$ cat config.mk
export PLATFORM = asap7
export DESIGN_NAME = traffic_light_ctrl
export DESIGN_NICKNAME = d
export VERILOG_FILES = /design/src/rtl/traffic_light_ctrl.sv
export SDC_FILE = /design/constraint.sdc
export NUM_CORES = 1
export LEC_CHECK = 0
export ABC_AREA = 1
export BUFFER_PORTS_ARGS = -buffer_cell BUFx2_ASAP7_75t_R
export CAP_MARGIN = 20
export CORE_ASPECT_RATIO = 1.4
export CORE_MARGIN = 2
export CORE_UTILIZATION = 25
export CORNER = BC
export DETAILED_ROUTE_END_ITERATION = 6
export PLACE_DENSITY_LB_ADDON = 0.3
export SYNTH_ARGS = -nofsm -noshare
export SYNTH_HDL_FRONTEND = slang
export SYNTH_SLANG_ARGS = --single-unit
$ cat constraint.sdc
# times in ps, capacitances in fF
create_clock -name clk -period 180 [get_ports clk]
set_input_delay 36 -clock clk [delete_from_list [all_inputs] [get_ports clk]]
set_output_delay 36 -clock clk [all_outputs]
set_load 1 [all_outputs]
$ cat src/rtl/traffic_light_ctrl.sv
// Traffic light sequencer driving the RGB LED color select.
// Prescaled phase timer, four-state FSM, sticky pedestrian latch.
module traffic_light_ctrl #(
  parameter int TICK_DIV        = 50_000_000,
  parameter int RED_TICKS       = 4,
  parameter int GREEN_TICKS     = 6,
  parameter int YELLOW_TICKS    = 2,
  parameter int WALK_TICKS      = 6,
  parameter int MIN_GREEN_TICKS = 2
) (
  input  logic       clk,
  input  logic       rst,
  input  logic       en,
  input  logic       ped_req,
  input  logic       maint,
  output logic [1:0] color,
  output logic       walk,
  output logic       ped_pending
);

  localparam int MAX_RG = (RED_TICKS > GREEN_TICKS) ?
                          RED_TICKS : GREEN_TICKS;
  localparam int MAX_YW = (YELLOW_TICKS > WALK_TICKS) ?
                          YELLOW_TICKS : WALK_TICKS;
  localparam int MAX_T  = (MAX_RG > MAX_YW) ? MAX_RG : MAX_YW;
  localparam int TW     = (MAX_T > 1) ? $clog2(MAX_T) : 1;
  localparam int PW     = (TICK_DIV > 1) ? $clog2(TICK_DIV) : 1;

  localparam logic [PW-1:0] P_LAST = PW'(TICK_DIV - 1);
  localparam logic [TW-1:0] R_LAST = TW'(RED_TICKS - 1);
  localparam logic [TW-1:0] W_LAST = TW'(WALK_TICKS - 1);
  localparam logic [TW-1:0] G_LAST = TW'(GREEN_TICKS - 1);
  localparam logic [TW-1:0] Y_LAST = TW'(YELLOW_TICKS - 1);
  localparam logic [TW-1:0] M_LAST = TW'(MIN_GREEN_TICKS - 1);

  // Encoding matches the LED color select so color is the state flop.
  typedef enum logic [1:0] {
    S_RED    = 2'd0,
    S_YELLOW = 2'd1,
    S_GREEN  = 2'd2,
    S_MAINT  = 2'd3
  } state_t;

  state_t        state, state_n;
  logic [PW-1:0] presc, presc_n;
  logic [TW-1:0] timer, timer_n;
  logic          walk_n;
  logic          pend_n;
  logic          tick;
  logic [TW-1:0] red_last;

  assign tick     = en && (presc == P_LAST);
  assign red_last = walk ? W_LAST : R_LAST;
  assign color    = state;

  // Next-state, counter and latch logic; maint has priority over timing.
  always_comb begin
    state_n = state;
    presc_n = presc;
    timer_n = timer;
    walk_n  = walk;
    pend_n  = ped_pending | ped_req;
    if (maint) begin
      state_n = S_MAINT;
      presc_n = '0;
      timer_n = '0;
      walk_n  = 1'b0;
      pend_n  = 1'b0;
    end else if (state == S_MAINT) begin
      state_n = S_RED;
      presc_n = '0;
      timer_n = '0;
      walk_n  = 1'b0;
      pend_n  = ped_pending;
    end else if (en) begin
      presc_n = tick ? '0 : presc + 1'b1;
      if (tick) begin
        timer_n = timer + 1'b1;
        case (state)
          S_RED: begin
            if (timer == red_last) begin
              state_n = S_GREEN;
              walk_n  = 1'b0;
            end
          end
          S_GREEN: begin
            if (timer == G_LAST ||
                (ped_pending && timer >= M_LAST))
              state_n = S_YELLOW;
          end
          S_YELLOW: begin
            if (timer == Y_LAST) begin
              state_n = S_RED;
              walk_n  = ped_pending | ped_req;
              pend_n  = 1'b0;
            end
          end
          default: state_n = S_RED;
        endcase
        if (state_n != state)
          timer_n = '0;
      end
    end
  end

  // State, counters and pedestrian latch registers.
  always_ff @(posedge clk) begin
    if (rst) begin
      state       <= S_RED;
      presc       <= '0;
      timer       <= '0;
      walk        <= 1'b0;
      ped_pending <= 1'b0;
    end else begin
      state       <= state_n;
      presc       <= presc_n;
      timer       <= timer_n;
      walk        <= walk_n;
      ped_pending <= pend_n;
    end
  end

endmodule
==> flow_summary.ini, run 1 <==
[logic_synthesis]
synth_area_um2 = 37.79
ys_seq_elements = 33
ys_seq_area_frac = 0.2546
yosys_warnings = 1
synth.distinct_cells = 32
syn_area_per_cell_um2 = 0.1215
syn_nets = 316
syn_inst = 311

[cells_and_area]
layout.nets = 390
synthToLayoutAreaGrowth_pct = 25.89
fin_area_um2 = 47.57
diodes = 0
register_area_um2 = 9.710
fin_cells = 492
multi_input_comb_area_um2 = 24.95
drive_gt1_frac = 0.4326
n_fill_cell = 761

[die]
die_y_um = 18.55
rows = 53
io_pins = 9
start_util = 0.2560
dieArea_um2 = 266.9
die_w_um = 14.39
core_um2 = 147.6

[pwr]
power_uw = 539.0
peakVddDrop_uv = 3645
powerDensity_nw_per_um2 = 11330
p_leak_nw = 31.97

[setup_path]
crit_family = simple AND/OR/NAND/NOR gates
cp.required_ps = 212
cp-start-kind = register
critPathBufInv = 2
path_cells = NAND2x1, NOR2x1, NAND2x2, NOR2x2, INVx3, NOR2x2, NOR2x2, INVx8, AOI21x1
slowest_stage = DFFHQNx2
critPathKind = register to register
r2r_slack_ps = 3
max_stage_delay_ps = 51
crit_arrival_ps = 209
endpoint_kind = register
r2r-start = presc[9]
worst-path-max-fanout = 10
cp_common_cell = NOR2x2
r2r_cells = 9
r2r-end = presc[17]

[detailed_routing]
m2_length_um = 257
wl_per_cell_um = 1.472
detail_route.first_pass.iterations = 4
wl_m3_um = 423
wl_um = 724
antenna_left = 0
drt-vias-per-instance = 5.232
wl_m4_um = 16
drtIter0Drc = 20
drc = 0
num_vias = 2574

[place]
portBuffers = 8
gp_congestion = 0.5402
place_area_um2 = 45.85
dp_hpwl_um = 615
dp_cells = 476

[timing]
fin_skew_ps = 2.842
max_clock_freq_mhz = 5657
relSlewSlack = 0.8765
rsz0062_at_grt = true
slew_violations = 0
final-hold-violation-count = 0
finalCritPeriodShare = 0.9821
final-setup-viol-count = 0
fin_crit_ps = 176.8
worst_slew_pin_slew_ps = 39.51

[worst_hold_path]
hp-class = input pin to register
whs_endpoint = color[0]
hp-start = rst
min_path_cells = 5

[clock_tree]
worst_skew_pair.late_latency_ps = 42
cts_buffers = 5
clkSinkCount = 33
cts.reportedPaths.clkPinSlew_ps = 17
cts-root-buf = BUFx4
cts_max_path_buffers = 2
cts_tree = done
htreeDepth = 2

[global_route]
grtUsageTotal = 0.03505
grt.overflow.total = 0
grt_pass1_vias = 2684
grt_start_max_net_pins = 13
grt_pass1_wl_um = 1210

[run_status]
status = completed

[run]
cap_violations = 0
-- tightest hold or removal path, cell delays in order --
cell and delay, ps:
BUFx2 10, INVx1 6, BUFx3 14, OAI21x1 5
NOR2x1 7
-- power breakdown --
group	switching, mW	internal, mW	leakage [nW]
sequential	0.00268	0.279	5.70
combinational	0.0394	0.0246	25.7
clock	0.0997	0.0940	0.554
total	0.142	0.397	32.0
-- through the flow --
stage                     hold slack, ps   TNS, ps  setup WS, ps    util
after floorplan                    46.66  -0.09182      -0.09182       -
after detailed placement           50.15    -6.236        -2.474  0.3107
after CTS                          23.26         0         1.149  0.3159
final                              23.92         0         3.215  0.3223
after global routing               24.57    -11.60        -3.824  0.3223
after global placement             49.65    -5.426        -2.825  0.3107
-- cells by family after synthesis --
group	count (synthesis)	synth area share
simple gates	169	0.4919
buf+inv	56	0.09144
xor+xnor	4	0.01698
flops	33	0.2546
compound gates	49	0.1451
-- routing by layer --
layer / GRT usage / part of all wire
M7: 0 / 0
M6: 0 / 0
M5: 0.01355 / 0.036
M4: 0.006425 / 0.022
M3: 0.08474 / 0.58
M2: 0.06238 / 0.35
-- worst max-delay path by stage --
stage / from / endpoint / slack, ps / cells after the start
after global routing: presc[6] / presc[14] / -4 / 10
after CTS: presc[12] / presc[17] / 1 / 8
after global placement: en / presc[19] / -3 / 7
after floorplan: presc[0] / presc[24] / -0.09 / 8
after detailed placement: en / presc[19] / -2 / 7
final: presc[9] / presc[17] / 3 / 9
-- layout make-up --
class / count / share of cell area
multi-input cells: 222 / 0.5244
flip-flops and latches: 33 / 0.2041
repair buffers: 75 / 0.1379
well taps: 106 / 0.06497
inverters: 48 / 0.05241
clock buffers: 8 / 0.01624
-- layout by cell type (no fill, tap or decap), drive strengths merged, types with 7 or more instances in the layout --
cell type,n
BUF,83
NOR2,60
INV,48
NAND2,40
DFFHQN,33
AND3,22
AND2,17
OAI21,16
AOI21,15
NAND3,11
NOR3,11
OA21,8
AO21,7
-- sequential cells by signal, summed over array words and instances (netlist names) --
name         count
ped_pending      1
color            2
presc           26
timer            3
walk             1
-- synthesized netlist by cell type --
library cell	instances	area (um^2)
OA211x2	1	0.1166
INVx2	5	0.2916
AO21x1	7	0.6124
OA21x2	8	0.8165
OAI22x1	1	0.1458
AND2x2	15	1.312
NAND3x2	2	0.5832
INVx3	6	0.4374
OAI21x1	16	1.866
AND4x1	2	0.2041
AND2x4	2	0.2916
DFFHQNx1	33	9.623
INVx4	1	0.08748
NOR2x2	14	2.041
XNOR2x2	1	0.1604
BUFx2	2	0.1458
NAND3x1	9	1.443
BUFx6f	5	0.7290
NAND2x2	7	1.021
OR2x2	3	0.2624
INVx1	35	1.531
NOR3x2	4	1.166
AND3x1	22	1.925
INVx8	1	0.1458
NOR2x1	46	4.024
NAND2x1	33	2.887
OR4x1	3	0.3062
XOR2x2	3	0.4811
AOI21x1	15	1.750
AOI211x1	1	0.1750
NOR3x1	7	1.123
BUFx3	1	0.08748
-- timing repair --
item / CTS / global route
hold buffers: 0 / 0
setup buffers: 0 / 8
endpoints found under the hold margin: 0 / 0
gates resized for setup: 0 / 5
setup endpoints to repair: 0 / 13
No activity file was read; power rests on OpenSTA's default activity.
==> inputs of run 2 (changes only) <==
--- a/config.mk
+++ b/config.mk
@@ -8,6 +8,8 @@
 export ABC_AREA = 1
 export BUFFER_PORTS_ARGS = -buffer_cell BUFx2_ASAP7_75t_R
 export CAP_MARGIN = 20
+export CELL_PAD_IN_SITES_DETAIL_PLACEMENT = 1
+export CELL_PAD_IN_SITES_GLOBAL_PLACEMENT = 1
 export CORE_ASPECT_RATIO = 1.4
 export CORE_MARGIN = 2
 export CORE_UTILIZATION = 25
==> run 2 against run 1 <==
The run now ends with setup timing unresolved; clock power grew 30%; clock-buffer cell count unchanged; utilization grew 0.63 points; clock skew decreased by 0.52 ps; largest cell class unchanged; largest power group unchanged.
==> flow_summary.ini, run 2 (synthesis results as in run 1) <==
[die]
core_um2 = 147.6
start_util = 0.2560
die_w_um = 14.39
io_pins = 9
dieArea_um2 = 266.9
rows = 53
die_y_um = 18.55

[timing]
slew_violations = 0
rsz0062_at_grt = true
fin_skew_ps = 2.323
setup_slack_ps = -0.4749
finalSetupTns_ps = -0.4749
worst_slew_pin_slew_ps = 38.74
final-setup-viol-count = 1
whs_ps = 23.31
fin_crit_ps = 180.5
finalCritPeriodShare = 1.003
final-hold-violation-count = 0
relSlewSlack = 0.8790
max_clock_freq_mhz = 5541

[detailed_routing]
drt-vias-per-instance = 5.274
wl_um = 810
antenna_left = 0
drtIter0Drc = 22
num_vias = 2621
drc = 0
wl_per_cell_um = 1.630
detail_route.first_pass.iterations = 2

[clock_tree]
clkSinkCount = 33
cts_max_path_buffers = 2
cts_hold_buf = 0
cts-root-buf = BUFx4
cts_tree = done
worst_skew_pair.late_latency_ps = 42
cts.reportedPaths.clkPinSlew_ps = 17
htreeDepth = 2
cts_buffers = 5

[setup_path]
r2r_cells = 10
crit_arrival_ps = 214
r2r-start = presc[6]
critPathKind = register to register
endpoint_kind = register
cp.required_ps = 214
endpoint = presc[22]
worst-path-max-fanout = 5
critPathLaunch = presc[6]
r2r_slack_ps = -0.5
r2r-end = presc[22]
cp-start-kind = register

[pwr]
power_uw = 600.7
p_leak_nw = 33.45
powerDensity_nw_per_um2 = 12380
peakVddDrop_uv = 4343

[run]
cap_violations = 0

[cells_and_area]
final_cell_mix = 65 x BUFx3, 45 x NOR2x1, 35 x INVx1
diodes = 0
largest_register = presc
drive_gt1_frac = 0.4373
synthToLayoutAreaGrowth_pct = 28.36
layout.nets = 395
layout_commonest_cell = BUFx3
largest_register_ffs = 26

[worst_hold_path]
hp-class = input pin to register

[global_route]
grtUsageTotal = 0.03850
grt_pass1_vias = 2754
grt_pass1_wl_um = 1317
grt_start_max_net_pins = 13
grt.overflow.total = 0

[place]
portBuffers = 8
dp_hpwl_um = 690.7
gp_congestion = 0.5670

[run_status]
status = finished with violations
violations = setup timing
## run 2: metrics by stage
step | util | std cells | worst slack (ps) | instance area [um^2]
global route | 0.3287 | 497 | -6.270 | 48.51
floorplan | - | 311 | -0.09182 | 37.92
finish | 0.3287 | 497 | -0.4749 | 48.51
global placement | 0.3156 | 481 | -2.887 | 46.58
CTS | 0.3233 | 490 | 0.04836 | 47.72
detailed placement | 0.3156 | 481 | -3.746 | 46.58
## run 2: layer usage
| layer | vias up | routed length (um) | global-route usage |
|---|---|---|---|
| M4 | 12 | 16 | 0.006863 |
| M7 | - | 0 | 0 |
| M6 | 0 | 0 | 0 |
| M3 | 34 | 488 | 0.09625 |
| M5 | 0 | 18 | 0.01221 |
| M1 | 1133 | - | - |
| M2 | 1442 | 287 | 0.06733 |
## run 2: timing repair
action	4_1_cts	5_1_grt
cloned	0	1
setup buffers	1	6
pin swaps	0	6
endpoints found under the setup margin	1	13
gates resized for setup	0	4
## run 2: worst min path at each step
stage                     startpoint         to  cells after the start
after floorplan            presc[11]  presc[11]                      2
after global placement      timer[2]   timer[2]                      2
after detailed placement    timer[2]   timer[2]                      2
after CTS                        rst   color[0]                      5
after global routing             rst   color[0]                      5
final                            rst   color[0]                      5
## run 2: final cells by class
cell class	instances	area, um^2
Inverter	48	2.493
Fill cell	887	99.09
Tap cell	106	3.091
Sequential cell	33	9.725
Multi-Input combinational cell	222	24.92
Timing Repair Buffer	79	7.144
Timing Repair inverter	1	0.08748
Clock buffer	8	1.050
## run 2: critical path, cell delays in order (launching register included)
cell and delay, ps:
DFFHQNx2 50, INVx3 10, NAND3x2 11, INVx2 8, NAND2x2 12, NOR2x2 11
INVx3 8, NOR2x2 9, NOR2x2 20, INVx4 18, NOR3x2 11
## run 2: power breakdown
part	switching, mW	internal, mW	total, mW
combinational	0.0413	0.0266	0.0679
sequential	0.00266	0.278	0.281
clock	0.104	0.148	0.252
==> inputs of run 3 (changes only) <==
--- a/config.mk
+++ b/config.mk
@@ -5,7 +5,6 @@
 export SDC_FILE = /design/constraint.sdc
 export NUM_CORES = 1
 export LEC_CHECK = 0
-export ABC_AREA = 1
 export BUFFER_PORTS_ARGS = -buffer_cell BUFx2_ASAP7_75t_R
 export CAP_MARGIN = 20
 export CELL_PAD_IN_SITES_DETAIL_PLACEMENT = 1
@@ -19,3 +18,4 @@
 export SYNTH_ARGS = -nofsm -noshare
 export SYNTH_HDL_FRONTEND = slang
 export SYNTH_SLANG_ARGS = --single-unit
+export TNS_END_PERCENT = 10
==> run 3 against run 2 <==
Utilization up 2.4 points; the run still ends with setup timing unresolved; combinational power is 26% lower; clock-buffer cell count unchanged; fmax shrank 19%; non-clock buffer count rose by 2; register-to-register slack worse by 42 ps; largest cell class unchanged; via count shrank 19%; routed wire length decreased by 23%; worst hold slack lost 19 ps; area after synthesis shrank 28%.
==> flow_summary.ini, run 3 <==
[run_status]
status = finished with violations
violations = setup timing

[cells_and_area]
layout.nets = 300
final_cell_mix = 69 x BUFx3, 32 x DFFHQNx1, 22 x AND2x2
synthToLayoutAreaGrowth_pct = 37.03
fin_util = 0.3528
fin_area_um2 = 37.50
layout_commonest_cell = BUFx3
largest_register = presc
drive_gt1_frac = 0.5101
largest_register_ffs = 26
fin_cells = 386
diodes = 0

[die]
die_w_um = 12.84
die_y_um = 16.38
start_util = 0.2575
rows = 45
core_um2 = 106.3
dieArea_um2 = 210.3
io_pins = 9

[timing]
max_clock_freq_mhz = 4499
slew_violations = 0
finalSetupTns_ps = -523.9
final-setup-viol-count = 25
fin_skew_ps = 2.725
setup_slack_ps = -42.28
fin_crit_ps = 222.3
finalCritPeriodShare = 1.235
relSlewSlack = 0.8834
rsz0062_at_grt = true
final-hold-violation-count = 0
worst_slew_pin_slew_ps = 37.31

[detailed_routing]
m2_length_um = 251
route.top_layer_used = M5
detail_route.first_pass.iterations = 2
wl_per_cell_um = 1.624
antenna_left = 0
wl_m4_um = 21
num_vias = 2111
wl_m3_um = 346
drc = 0
drt-vias-per-instance = 5.469
drtIter0Drc = 21
wl_um = 627

[pwr]
peakVddDrop_uv = 4062
p_leak_nw = 28.43
power_uw = 519.5
powerDensity_nw_per_um2 = 13850

[logic_synthesis]
synth_area_um2 = 27.37
syn_area_per_cell_um2 = 0.1279
yosys_warnings = 1
synth_xor_area_frac = 0.09963
synth_fa_ha_area_frac = 0
syn_nets = 219
synth_top_area_share = 0.3516
post-synth-top-count-cell = DFFHQNx1
synth.distinct_cells = 30
synth_top_area_cell = DFFHQNx1
synth_ff_type = DFFHQNx1
yosys.area_share.simple = 0.4102
synth_comb_area_leader = simple AND/OR/NAND/NOR gates
syn_inst = 214
ys_seq_elements = 33
synth-compound-area-share = 0.09217
ys_seq_area_frac = 0.3516
ys_async_sr_fraction = 0
synth_area_leaders = DFFHQNx1 35%, XOR2x2 7.6%, AND2x2 7.0%
synthTopCellsByCount = 33 x DFFHQNx1, 22 x AND2x2, 18 x AND3x1, 18 x OR3x1, 16 x INVx1

[global_route]
grt_pass1_vias = 2153
grt_pass1_wl_um = 1037
grt_start_max_net_pins = 13
grtUsageTotal = 0.03816
grt.overflow.total = 0

[setup_path]
worst-path-max-fanout = 3
critPathKind = register to register
crit_arrival_ps = 257
endpoint_kind = register
cp-start-kind = register
cp.required_ps = 214

[clock_tree]
clkSinkCount = 33
cts.reportedPaths.clkPinSlew_ps = 16
cts_hold_buf = 0
worst_skew_pair.late_latency_ps = 41
htreeDepth = 2
cts_max_path_buffers = 2
postCtsSetupBuffers = 0
cts-root-buf = BUFx4
cts_buffers = 5
cts_tree = done

[place]
gp_congestion = 0.5357
portBuffers = 8
dp_cells = 378
dp_hpwl_um = 519.5
place_area_um2 = 36.64

[worst_hold_path]
hp-class = input pin to register

[run]
cap_violations = 0
run 3: cell count changes after synthesis, moves of 10 or more:
cell	delta
NOR2x2	-14
NOR2x1	-36
XOR2x2	+10
AOI21x1	-13
OAI21x1	-12
INVx1	-19
OR3x1	+18
NAND2x1	-23
run 3: cell type report:
cell class | count | area, um^2
Fill cell | 654 | 68.79
Multi-Input combinational cell | 157 | 16.48
Sequential cell | 33 | 9.637
Timing Repair Buffer | 81 | 7.203
Tap cell | 90 | 2.624
Inverter | 17 | 0.7873
Clock buffer | 8 | 0.7727
run 3: what timing repair did:
| item | 4_1_cts | 5_1_grt |
|---|---|---|
| resized for setup | 0 | 3 |
| setup endpoints to repair | 25 | 26 |
| pin swaps | 26 | 3 |
run 3: per-stage QoR:
stage                     setup slack [ps]  hold slack [ps]
after floorplan                     -52.33            31.26
after global placement              -46.42            48.70
after detailed placement            -47.88            48.46
after CTS                           -43.25            3.631
after global routing                -46.77            2.789
final                               -42.28            4.133
run 3: power by group:
| part | leakage (nW) | internal (mW) | switching, mW |
|---|---|---|---|
| registers | 5.48 | 0.278 | 0.00242 |
| logic | 22.4 | 0.0253 | 0.0247 |
| clock network | 0.554 | 0.0940 | 0.0946 |
run 3: worst paths after layout:
kind,start,endpoint,slack [ps],depth (start not counted)
worst max register to register,presc[3],presc[23],-42,6
worst min register to register,timer[2],timer[2],52,2
worst min-delay path,rst,color[0],4,2
worst max-delay path,presc[3],presc[23],-42,6
run 3: critical path, cell delays in order (launching register included):
cell	delay [ps]
DFFHQNx2	45
OR4x1	28
OR5x1	38
OR4x1	31
OR5x1	33
XOR2x2	27
AND2x4	13
run 3: per-layer routing:
| metal | vias up | GRT usage |
|---|---|---|
| M1 | 919 | - |
| M2 | 1158 | 0.07606 |
| M3 | 29 | 0.08646 |
| M4 | 5 | 0.01132 |
| M5 | 0 | 0.008654 |
| M6 | 0 | 0 |
| M7 | - | 0 |
run 3: cells by family after synthesis:
family / Yosys count
AO/OA/AOI/OAI: 22
XOR/XNOR: 17
buffers and inverters: 24
flip-flops: 33
AND/OR/NAND/NOR: 118
